$ cat config.mk
export PLATFORM = asap7
export DESIGN_NAME = risc_v_mike_dmem_arbiter
export DESIGN_NICKNAME = d
export VERILOG_FILES = /design/src/rtl/risc_v_mike_dmem_arbiter.sv
export SDC_FILE = /design/constraint.sdc
export NUM_CORES = 1
export LEC_CHECK = 0
export ABC_AREA = 1
export BUFFER_PORTS_ARGS = -buffer_cell BUFx4_ASAP7_75t_R
export CAP_MARGIN = 25
export CORE_MARGIN = 1
export CORE_UTILIZATION = 42
export CORNER = TC
export CTS_BUF_LIST = BUFx16f_ASAP7_75t_R
export CTS_CLUSTER_DIAMETER = 10
export DETAILED_ROUTE_END_ITERATION = 10
export PLACE_DENSITY = 0.87
export SETUP_SLACK_MARGIN = 5.0
export SLEW_MARGIN = 25
export SYNTH_ARGS = -nofsm -noshare
export SYNTH_HDL_FRONTEND = slang
export SYNTH_SLANG_ARGS = --single-unit
$ cat constraint.sdc
# times in ps, capacitances in fF
create_clock -name clk -period 244 [get_ports clk]
set_input_delay 12.2 -clock clk [delete_from_list [all_inputs] [get_ports clk]]
set_output_delay 12.2 -clock clk [all_outputs]
set_load 5 [all_outputs]
$ cat src/rtl/risc_v_mike_dmem_arbiter.sv
// Round-robin arbiter sharing the single-port data memory between the core (C) and debug (D) ports.
// Optional debug ownership lock enabled by defining RISC_V_MIKE_ARB_LOCK_EN.
module risc_v_mike_dmem_arbiter #(
  parameter int ADDR_W   = 32,
  parameter int DATA_W   = 32,
`ifdef RISC_V_MIKE_ARB_LOCK_EN
  parameter int LOCK_MAX = 64,
`endif
  parameter int CNT_W    = 16
) (
  input  logic              clk,
  input  logic              rst,
  input  logic              c_req,
  input  logic              c_we,
  input  logic [ADDR_W-1:0] c_addr,
  input  logic [DATA_W-1:0] c_wdata,
  output logic              c_gnt,
  output logic              c_rvalid,
  output logic [DATA_W-1:0] c_rdata,
  output logic              c_stall,
  input  logic              d_req,
  input  logic              d_we,
  input  logic [ADDR_W-1:0] d_addr,
  input  logic [DATA_W-1:0] d_wdata,
`ifdef RISC_V_MIKE_ARB_LOCK_EN
  input  logic              d_lock,
`endif
  output logic              d_gnt,
  output logic              d_rvalid,
  output logic [DATA_W-1:0] d_rdata,
  output logic [ADDR_W-1:0] mem_addr,
  output logic              mem_write,
  output logic [DATA_W-1:0] mem_wr_data,
  input  logic [DATA_W-1:0] mem_rd_data,
  output logic [CNT_W-1:0]  conflict_cnt
);

  logic last_win_d;
  logic rr_c, rr_d;
  logic c_win, d_win;
  logic last_win_nxt;

  // On a tie the port that did not win last time takes the beat.
  always_comb begin
    rr_c = c_req;
    rr_d = d_req;
    if (c_req && d_req) begin
      rr_c = last_win_d;
      rr_d = !last_win_d;
    end
  end

`ifdef RISC_V_MIKE_ARB_LOCK_EN
  // state     | meaning
  // ST_ARB    | round-robin between core and debug
  // ST_LOCKED | debug owns the memory; core is never granted
  typedef enum logic {ST_ARB, ST_LOCKED} state_t;

  localparam int LCNT_W = $clog2(LOCK_MAX + 1);

  state_t            state, state_nxt;
  logic [LCNT_W-1:0] lock_cnt, lock_cnt_nxt;
  logic              lock_ign, lock_ign_nxt;
  logic              lock_tmo;

  assign lock_tmo = (lock_cnt == LCNT_W'(LOCK_MAX - 1));

  always_ff @(posedge clk or negedge rst) begin
    if (!rst) begin
      state    <= ST_ARB;
      lock_cnt <= '0;
      lock_ign <= 1'b0;
    end else begin
      state    <= state_nxt;
      lock_cnt <= lock_cnt_nxt;
      lock_ign <= lock_ign_nxt;
    end
  end

  always_comb begin
    state_nxt    = state;
    lock_cnt_nxt = '0;
    lock_ign_nxt = 1'b0;
    c_win        = 1'b0;
    d_win        = 1'b0;
    last_win_nxt = last_win_d;
    case (state)
      ST_ARB: begin
        c_win = rr_c;
        d_win = rr_d;
        if (c_win || d_win) last_win_nxt = d_win;
        // The cycle right after a timeout must not re-lock, so a waiting core gets through.
        if (d_win && d_lock && !lock_ign) state_nxt = ST_LOCKED;
      end
      ST_LOCKED: begin
        d_win = d_req;
        if (d_win) last_win_nxt = 1'b1;
        if (lock_tmo) begin
          state_nxt    = ST_ARB;
          last_win_nxt = 1'b1;
          lock_ign_nxt = 1'b1;
        end else if (!d_lock) begin
          state_nxt = ST_ARB;
        end else begin
          lock_cnt_nxt = lock_cnt + 1'b1;
        end
      end
      default: state_nxt = ST_ARB;
    endcase
  end
`else
  always_comb begin
    c_win        = rr_c;
    d_win        = rr_d;
    last_win_nxt = (rr_c || rr_d) ? rr_d : last_win_d;
  end
`endif

  assign c_gnt       = rst && c_win;
  assign d_gnt       = rst && d_win;
  assign c_stall     = c_req && !c_gnt;
  assign mem_addr    = d_win ? d_addr : c_addr;
  assign mem_wr_data = d_win ? d_wdata : c_wdata;
  assign mem_write   = rst && ((c_win && c_we) || (d_win && d_we));

  always_ff @(posedge clk or negedge rst) begin
    if (!rst) begin
      last_win_d   <= 1'b1;
      c_rvalid     <= 1'b0;
      d_rvalid     <= 1'b0;
      c_rdata      <= '0;
      d_rdata      <= '0;
      conflict_cnt <= '0;
    end else begin
      last_win_d <= last_win_nxt;
      c_rvalid   <= c_win && !c_we;
      d_rvalid   <= d_win && !d_we;
      if (c_win && !c_we) c_rdata <= mem_rd_data;
      if (d_win && !d_we) d_rdata <= mem_rd_data;
      if (c_req && d_req && (conflict_cnt != '1)) conflict_cnt <= conflict_cnt + 1'b1;
    end
  end

endmodule

==> reports/qor_table.md, run 1 <==
| Item | Value | Unit |
| --- | --- | --- |
| Worst reg-to-reg path cell count | 8 | - |
| Total via count in the routed design | 6760 | - |
| Share of flip-flops with an asynchronous set or reset | 100 | % |
| Outcome | finished with violations | - |
| Worst Path Arrival | 254 | ps |
| Post-route DRC violation count | 0 | - |
| Global routing M4 resource utilization | 7.67 | % |
| Most numerous cell in the Yosys netlist | AO21x1_ASAP7_75t_R | - |
| Unrepaired setup endpoints after global routing | true | - |
| Kind of start point of the critical path | register | - |
| Areal power density over the cells | 14900 | mW/mm^2 |
| Top achievable clock speed | 3.75 | GHz |
| Post-detailed-placement cell area | 111 | sq um |
| Violations in the final reports | setup timing | - |
| Post-Layout Cell Count | 1124 | - |
| Least setup slack across all paths after layout | -22.7 | ps |
| Total placed cells including tap cells | 1056 | - |
| Minimum clock period | 267 | ps |
| Die area | 224 | sq um |
| DPL Wire Length | 1.89 | mm |
| CTS buffer count | 9 | - |
| Reg2reg start | last_win_d$_DFFE_PN1P_ | - |
| Data required time of the worst path | 232 | ps |
| Routability Congestion | 0.602 | - |
| Top flip-flop cell by instance count after synthesis | DFFASRHQNx1_ASAP7_75t_R | - |
| End of the worst register-to-register path | d_rdata[11]$_DFFE_PN0P_ | - |
| Clock latency of the later-clocked register in the worst-skew pair | 49 | ps |
| Post-route ant nets | 0 | - |
| Largest voltage drop on the vdd net | 6.53 | mV |
| Detailed-route wire length per cell | 2.17 | microns |
| Count of final hold-check violations | 0 | - |
| Final period utilization | 109 | % |
| Width of the die | 15.0 | microns |
| CTS tree | built | - |
| Most frequent cells after synthesis | AO21x1_ASAP7_75t_R (130), NOR2x1_ASAP7_75t_R (91), INVx1_ASAP7_75t_R (89), DFFASRHQNx1_ASAP7_75t_R (83), AND2x2_ASAP7_75t_R (69) | - |
| Peak-usage layer in the global routing report | M3 | - |
| Fill cells | 761 | - |
| Final wirelength | 2.44 | mm |
| Vertical die dimension | 15.0 | microns |
| Portion of the post-synthesis area used by sequential elements | 44.5 | % |
| Leading area contributor after synthesis | DFFASRHQNx1_ASAP7_75t_R | - |
| Highest fanout seen on the critical path | 33 | - |
| Number of diodes | 0 | - |
| Summed instance area of the synthesized netlist | 70.7 | sq um |
| Post-layout instance area | 125 | sq um |
| Hold Slack | 6.43 | ps |
| Area occupied by multi-input gates | 34.2 | sq um |
| Number of global-route vias before repair | 6298 | - |
| DR vias/cell | 6.01 | - |
| Static leakage power | 112 | nW |
| Buffer cell driving the clock tree root | BUFx16f_ASAP7_75t_R | - |
| Port Buffers | 315 | - |
| Synthesized instance count | 555 | - |
| Number of synthesized register bits | 83 | - |
| Drt initial violations | 119 | - |
| Min-Delay Path Class | primary input to async pin | - |
| Endpoint type of the worst setup path | primary output | - |
| Worst max-slew margin expressed relative to the limit | 53.1 | % |
| Clock skew | 4.72 | ps |
| Setup CP Type | register to primary output | - |
| Register-to-register path setup slack | -15 | ps |
| Top cell type's share of synthesized area | 44.5 | % |
| Register area | 31.5 | sq um |
| Worst-Margin Slew | 150 | ps |
| CP startpoint | last_win_d$_DFFE_PN1P_ | - |
| Clock H-tree levels | 3 | - |
| Maximum Capacitance Violations | 0 | - |
| All-Layer GR Usage | 12.4 | % |
| Slew Limit Fails | 0 | - |
| Synth area leaders | DFFASRHQNx1_ASAP7_75t_R (45%), AO21x1_ASAP7_75t_R (16%), NOR2x1_ASAP7_75t_R (11%), AND2x2_ASAP7_75t_R (8.5%), INVx1_ASAP7_75t_R (5.5%) | - |
| Mean instance size in the synthesized netlist | 0.127 | sq um |
| Number of unique standard cell types used by synthesis | 23 | - |
| Initial cell density of the core | 43.2 | % |
| Core Footprint | 164 | sq um |
| Global routing usage on M3 | 24.7 | % |
| Final net count | 1191 | - |
| Sinks on the clock net | 83 | - |
| Global-route wire length before repair | 3.47 | mm |
| Count of standard-cell rows | 47 | - |
| Total of endpoints with negative setup slack in the final report | 97 | - |
| M2 usage | 23.7 | % |
| I/O pin count | 316 | - |
| Layout cell share with drive strength beyond 1 | 52.0 | % |
| Gr ovfl total | 0 | - |
| Initial DRT Pass Iterations | 4 | - |
| Number of buffers between clock root and the deepest sink | 2 | - |
| CTS clk-pin slew, worst paths | 12 | ps |
| Area overhead of the layout relative to synthesis | 76.4 | % |
| Synthesis Warnings | 1 | - |
| Util after Layout | 76.2 | % |
| Maximum number of pins on one net before global-route repair | 84 | - |
[per-layer routing]
layer | share of wire [%] | routed length (microns) | vias up
M1 | - | - | 2561
M2 | 30 | 744 | 3465
M3 | 48 | 1160 | 571
M4 | 16 | 385 | 163
M5 | 6.1 | 148 | 0
M6 | 0 | 0 | 0
M7 | 0 | 0 | -
[layout by cell type, fill, tap and decap left out, drive strengths merged]
cell type	count
AO32	1
AND3	1
INV	99
TIEHI	83
DFFASRHQN	83
AND2	69
BUF	415
NOR2	95
XOR2	10
AND4	1
OA21	2
NAND3	5
NAND2	21
AOI21	6
OAI21	6
NOR3	3
AO21	130
[cell families after synthesis]
group / after synthesis / synth area share, %
AOI/OAI and AO/OA: 145 / 18.5
buffers and inverters: 121 / 9.18
xor gates and xnor gates: 10 / 2.27
DFF: 83 / 44.5
other: 1 / 0.0619
and+or+nand+nor: 195 / 25.5
[registers in the layout, indices dropped and copies added, names as in the netlist]
register / flops
c_rdata: 32
d_rdata: 32
conflict_cnt: 16
c_rvalid: 1
d_rvalid: 1
last_win_d: 1
[worst max-delay path, stage by stage (launching register included)]
cell and delay (ps):
DFFASRHQNx1_ASAP7_75t_R 59, OA21x2_ASAP7_75t_R 41, BUFx12f_ASAP7_75t_R 30, AND2x2_ASAP7_75t_R 24, AO21x1_ASAP7_75t_R 24, BUFx4f_ASAP7_75t_R 23
[worst max path at each step]
| stage | cells after the start | slack, ps | end |
|---|---|---|---|
| 2_1_floorplan | 6 | -12 | conflict_cnt[10]$_DFFE_PN0P_ |
| 3_3_place_gp | 6 | 11 | conflict_cnt[10]$_DFFE_PN0P_ |
| 3_5_place_dp | 6 | 3 | d_rdata[28]$_DFFE_PN0P_ |
| 4_1_cts | 5 | -21 | mem_wr_data[8] |
| 5_1_grt | 5 | -34 | mem_addr[5] |
| 6_report | 5 | -23 | mem_addr[5] |
[report_power, final]
group | total (mW) | switching (mW) | internal, mW
clock network | 0.438 | 0.173 | 0.264
registers | 0.501 | 0.0667 | 0.434
logic | 0.913 | 0.458 | 0.455
[cell type report]
class,count,share of cell area [%]
inverter,92,3.31
timing repair buffer,406,36.2
tap,94,2.20
tie,83,2.91
clock inverter,7,0.432
clock buffer,9,2.31
sequential,83,25.2
multi-input combinational,350,27.4
[timing repair]
action / 4_1_cts / 5_1_grt
cloned: 0 / 8
pin swaps: 1 / 19
setup endpoints to repair: 67 / 115
endpoints found under the hold margin: 65 / 0
hold buffers: 33 / 0
setup buffers: 1 / 11
gates resized for setup: 121 / 80
[stage by stage]
stage | power, mW | setup slack (ps) | TNS [ps]
finish | 1.85 | -22.7 | -1372
global route | 1.90 | -33.8 | -2185
CTS | 1.81 | -20.8 | -938
detailed placement | 1.34 | 2.65 | 0
global placement | 1.33 | 10.9 | 0
floorplan | 0.986 | -11.9 | -38.7
Power figures use the tool's default switching activity.
==> run 2, diff against run 1 <==
--- a/config.mk
+++ b/config.mk
@@ -14,7 +14,7 @@
 export CTS_BUF_LIST = BUFx16f_ASAP7_75t_R
 export CTS_CLUSTER_DIAMETER = 10
 export DETAILED_ROUTE_END_ITERATION = 10
-export PLACE_DENSITY = 0.87
+export PLACE_DENSITY = 0.78
 export SETUP_SLACK_MARGIN = 5.0
 export SLEW_MARGIN = 25
 export SYNTH_ARGS = -nofsm -noshare
==> run 2 against run 1 <==
  * The run still ends with setup timing unresolved
  * Clock skew down 0.75 ps
  * Design area decreased by 3.9%
  * Sequential power is 1% lower
  * Die area unchanged
  * Combinational power is 5.4% lower
  * Global-route usage decreased by 0.55 points
  * Maximum frequency decreased by 4.8%
  * Register-to-register slack improved by 7 ps
  * Sequential cell count unchanged
==> reports/qor_table.md, run 2 (synthesis gave the netlist of run 1 again) <==
| Item | Value | Unit |
| --- | --- | --- |
| Internal portion of total power | 1.12 | mW |
| Maximum number of pins on one net before global-route repair | 74 | - |
| Static leakage power | 103 | nW |
| Net switching power figure | 0.687 | mW |
| DPL Wire Length | 1.79 | mm |
| Drt initial violations | 180 | - |
| Detailed-route wire length per cell | 2.02 | microns |
| Routability Congestion | 0.592 | - |
| CTS buffer count | 9 | - |
| Registers with the most flip-flops | c_rdata: 32 flops, d_rdata: 32 flops, conflict_cnt: 16 flops | - |
| Data required time of the worst path | 232 | ps |
| Part of the total power dissipated in sequential elements | 27.2 | % |
| Kind of start point of the critical path | register | - |
| Buffer cell driving the clock tree root | BUFx16f_ASAP7_75t_R | - |
| Worst reg-to-reg path cell count | 8 | - |
| Post-route DRC violation count | 0 | - |
| Peak-usage layer in the global routing report | M2 | - |
| Clock skew | 3.98 | ps |
| CTS clk-pin slew, worst paths | 12 | ps |
| Width of the die | 15.0 | microns |
| Largest voltage drop on the vdd net | 5.80 | mV |
| Setup CP Type | register to primary output | - |
| Crit-path max cell delay | 60 | ps |
| Layout cell share with drive strength beyond 1 | 50.0 | % |
| CP bufs+invs | 3 | - |
| M2 usage | 24.3 | % |
| Most used cells in the layout excluding fill and tap cells | BUFx4_ASAP7_75t_R (309), AO21x1_ASAP7_75t_R (129), NOR2x1_ASAP7_75t_R (90) | - |
| Clock H-tree levels | 3 | - |
| CTS tree | built | - |
| Min-Delay Path Class | primary input to async pin | - |
| Count of standard-cell rows | 47 | - |
| Slew Limit Fails | 0 | - |
| Number of global-route vias before repair | 6115 | - |
| Total of endpoints with negative setup slack in the final report | 79 | - |
| Worst-Margin Slew | 68.4 | ps |
| Core Footprint | 164 | sq um |
| Least setup slack across all paths after layout | -36.0 | ps |
| Die area | 224 | sq um |
| Slowest stage cell on the critical path | DFFASRHQNx1_ASAP7_75t_R | - |
| Initial DRT Pass Iterations | 3 | - |
| Number of buffers between clock root and the deepest sink | 2 | - |
| Worst max-slew margin expressed relative to the limit | 78.6 | % |
| End of the worst register-to-register path | d_rdata[22]$_DFFE_PN0P_ | - |
| Global routing usage on M3 | 22.6 | % |
| All-Layer GR Usage | 11.8 | % |
| Number of diodes | 0 | - |
| Total via count in the routed design | 6687 | - |
| Worst Path Arrival | 268 | ps |
| Sinks on the clock net | 83 | - |
| Leading cell type in the layout, fill and taps excluded | BUFx4_ASAP7_75t_R | - |
| Violations in the final reports | setup timing | - |
| Areal power density over the cells | 15100 | mW/mm^2 |
| Area overhead of the layout relative to synthesis | 69.5 | % |
| Reg2reg start | last_win_d$_DFFE_PN1P_ | - |
| Final wirelength | 2.27 | mm |
| Maximum Capacitance Violations | 0 | - |
| Top achievable clock speed | 3.57 | GHz |
| Clock latency of the later-clocked register in the worst-skew pair | 48 | ps |
| Gr ovfl total | 0 | - |
| I/O pin count | 316 | - |
| Highest fanout seen on the critical path | 46 | - |
| Outcome | finished with violations | - |
| Count of final hold-check violations | 0 | - |
| Minimum clock period | 280 | ps |
| Post-route ant nets | 0 | - |
| DR vias/cell | 5.95 | - |
| Cell-by-cell trace of the critical path | OA21x2 > INVx3 > BUFx12f > AO21x1 > BUFx4 | - |
| Unrepaired setup endpoints after global routing | true | - |
| Register-to-register path setup slack | -9 | ps |
| Final period utilization | 115 | % |
| Endpoint type of the worst setup path | primary output | - |
| Hold Slack | 8.98 | ps |
| Share of power burned in combinational logic | 47.7 | % |
| Global-route wire length before repair | 3.34 | mm |
| Final net count | 1190 | - |
| Global routing M4 resource utilization | 5.35 | % |
| Vertical die dimension | 15.0 | microns |
| Initial cell density of the core | 43.2 | % |
| Fraction of power spent switching nets | 37.9 | % |
| Pre-CTS setup slack | 8.76 | ps |
| Delay-heaviest family, CP | compound AO/OA/AOI/OAI gates | - |
| Port Buffers | 315 | - |
| Clock network fraction of total power | 25.1 | % |
| Util after Layout | 73.2 | % |
[run 2: what timing repair did]
action                                  in CTS  in global routing
resized for setup                            3                 35
endpoints found under the setup margin      67                110
pin swaps                                    2                 11
hold endpoints to repair                    75                  0
hold buffers                                35                  0
gates cloned                                 0                  7
setup buffers                                2                  8
[run 2: layer usage]
| metal | vias to the layer above | wire [microns] |
|---|---|---|
| M2 | 3343 | 738 |
| M7 | - | 0 |
| M1 | 2560 | - |
| M4 | 226 | 291 |
| M3 | 558 | 1040 |
| M5 | 0 | 200 |
| M6 | 0 | 0 |
[run 2: worst min-delay path: stages]
cell and delay [ps]:
BUFx2_ASAP7_75t_R 13, BUFx4_ASAP7_75t_R 26, BUFx2_ASAP7_75t_R 34
[run 2: layout make-up]
| cell class | count | area (sq um) |
|---|---|---|
| clock buffer | 9 | 2.89 |
| timing repair buffer | 404 | 41.3 |
| inverter | 92 | 4.11 |
| clock inverter | 7 | 0.656 |
| multi-input combinational | 351 | 33.0 |
| sequential | 83 | 31.5 |
| tie | 83 | 3.63 |
| fill | 841 | 43.9 |
| tap | 94 | 2.74 |
[run 2: worst max path at each step]
stage	startpoint	endpoint	slack (ps)	cells after the start
floorplan	conflict_cnt[1]$_DFFE_PN0P_	conflict_cnt[10]$_DFFE_PN0P_	-12	6
global placement	conflict_cnt[12]$_DFFE_PN0P_	conflict_cnt[14]$_DFFE_PN0P_	13	7
detailed placement	conflict_cnt[12]$_DFFE_PN0P_	conflict_cnt[2]$_DFFE_PN0P_	9	7
CTS	last_win_d$_DFFE_PN1P_	mem_wr_data[31]	-30	5
global route	last_win_d$_DFFE_PN1P_	mem_wr_data[31]	-38	5
finish	last_win_d$_DFFE_PN1P_	mem_wr_data[28]	-36	5
[run 2: power groups by stage]
stage | Combinational [mW] | Clock (mW) | Sequential, mW
2_1_floorplan | 0.484 | 0 | 0.503
3_3_place_gp | 0.831 | 0 | 0.498
3_5_place_dp | 0.833 | 0 | 0.500
4_1_cts | 0.848 | 0.457 | 0.494
5_1_grt | 0.894 | 0.470 | 0.499
6_report | 0.864 | 0.454 | 0.494
[run 2: per-stage QoR]
stage	area (sq um)	power, mW	instances	setup TNS (ps)
final	120	1.81	1123	-1986
after global routing	120	1.86	1123	-2410
after CTS	117	1.80	1106	-1669
after detailed placement	110	1.33	1053	0
after global placement	110	1.33	1053	0
after floorplan	74.3	0.986	637	-38.7
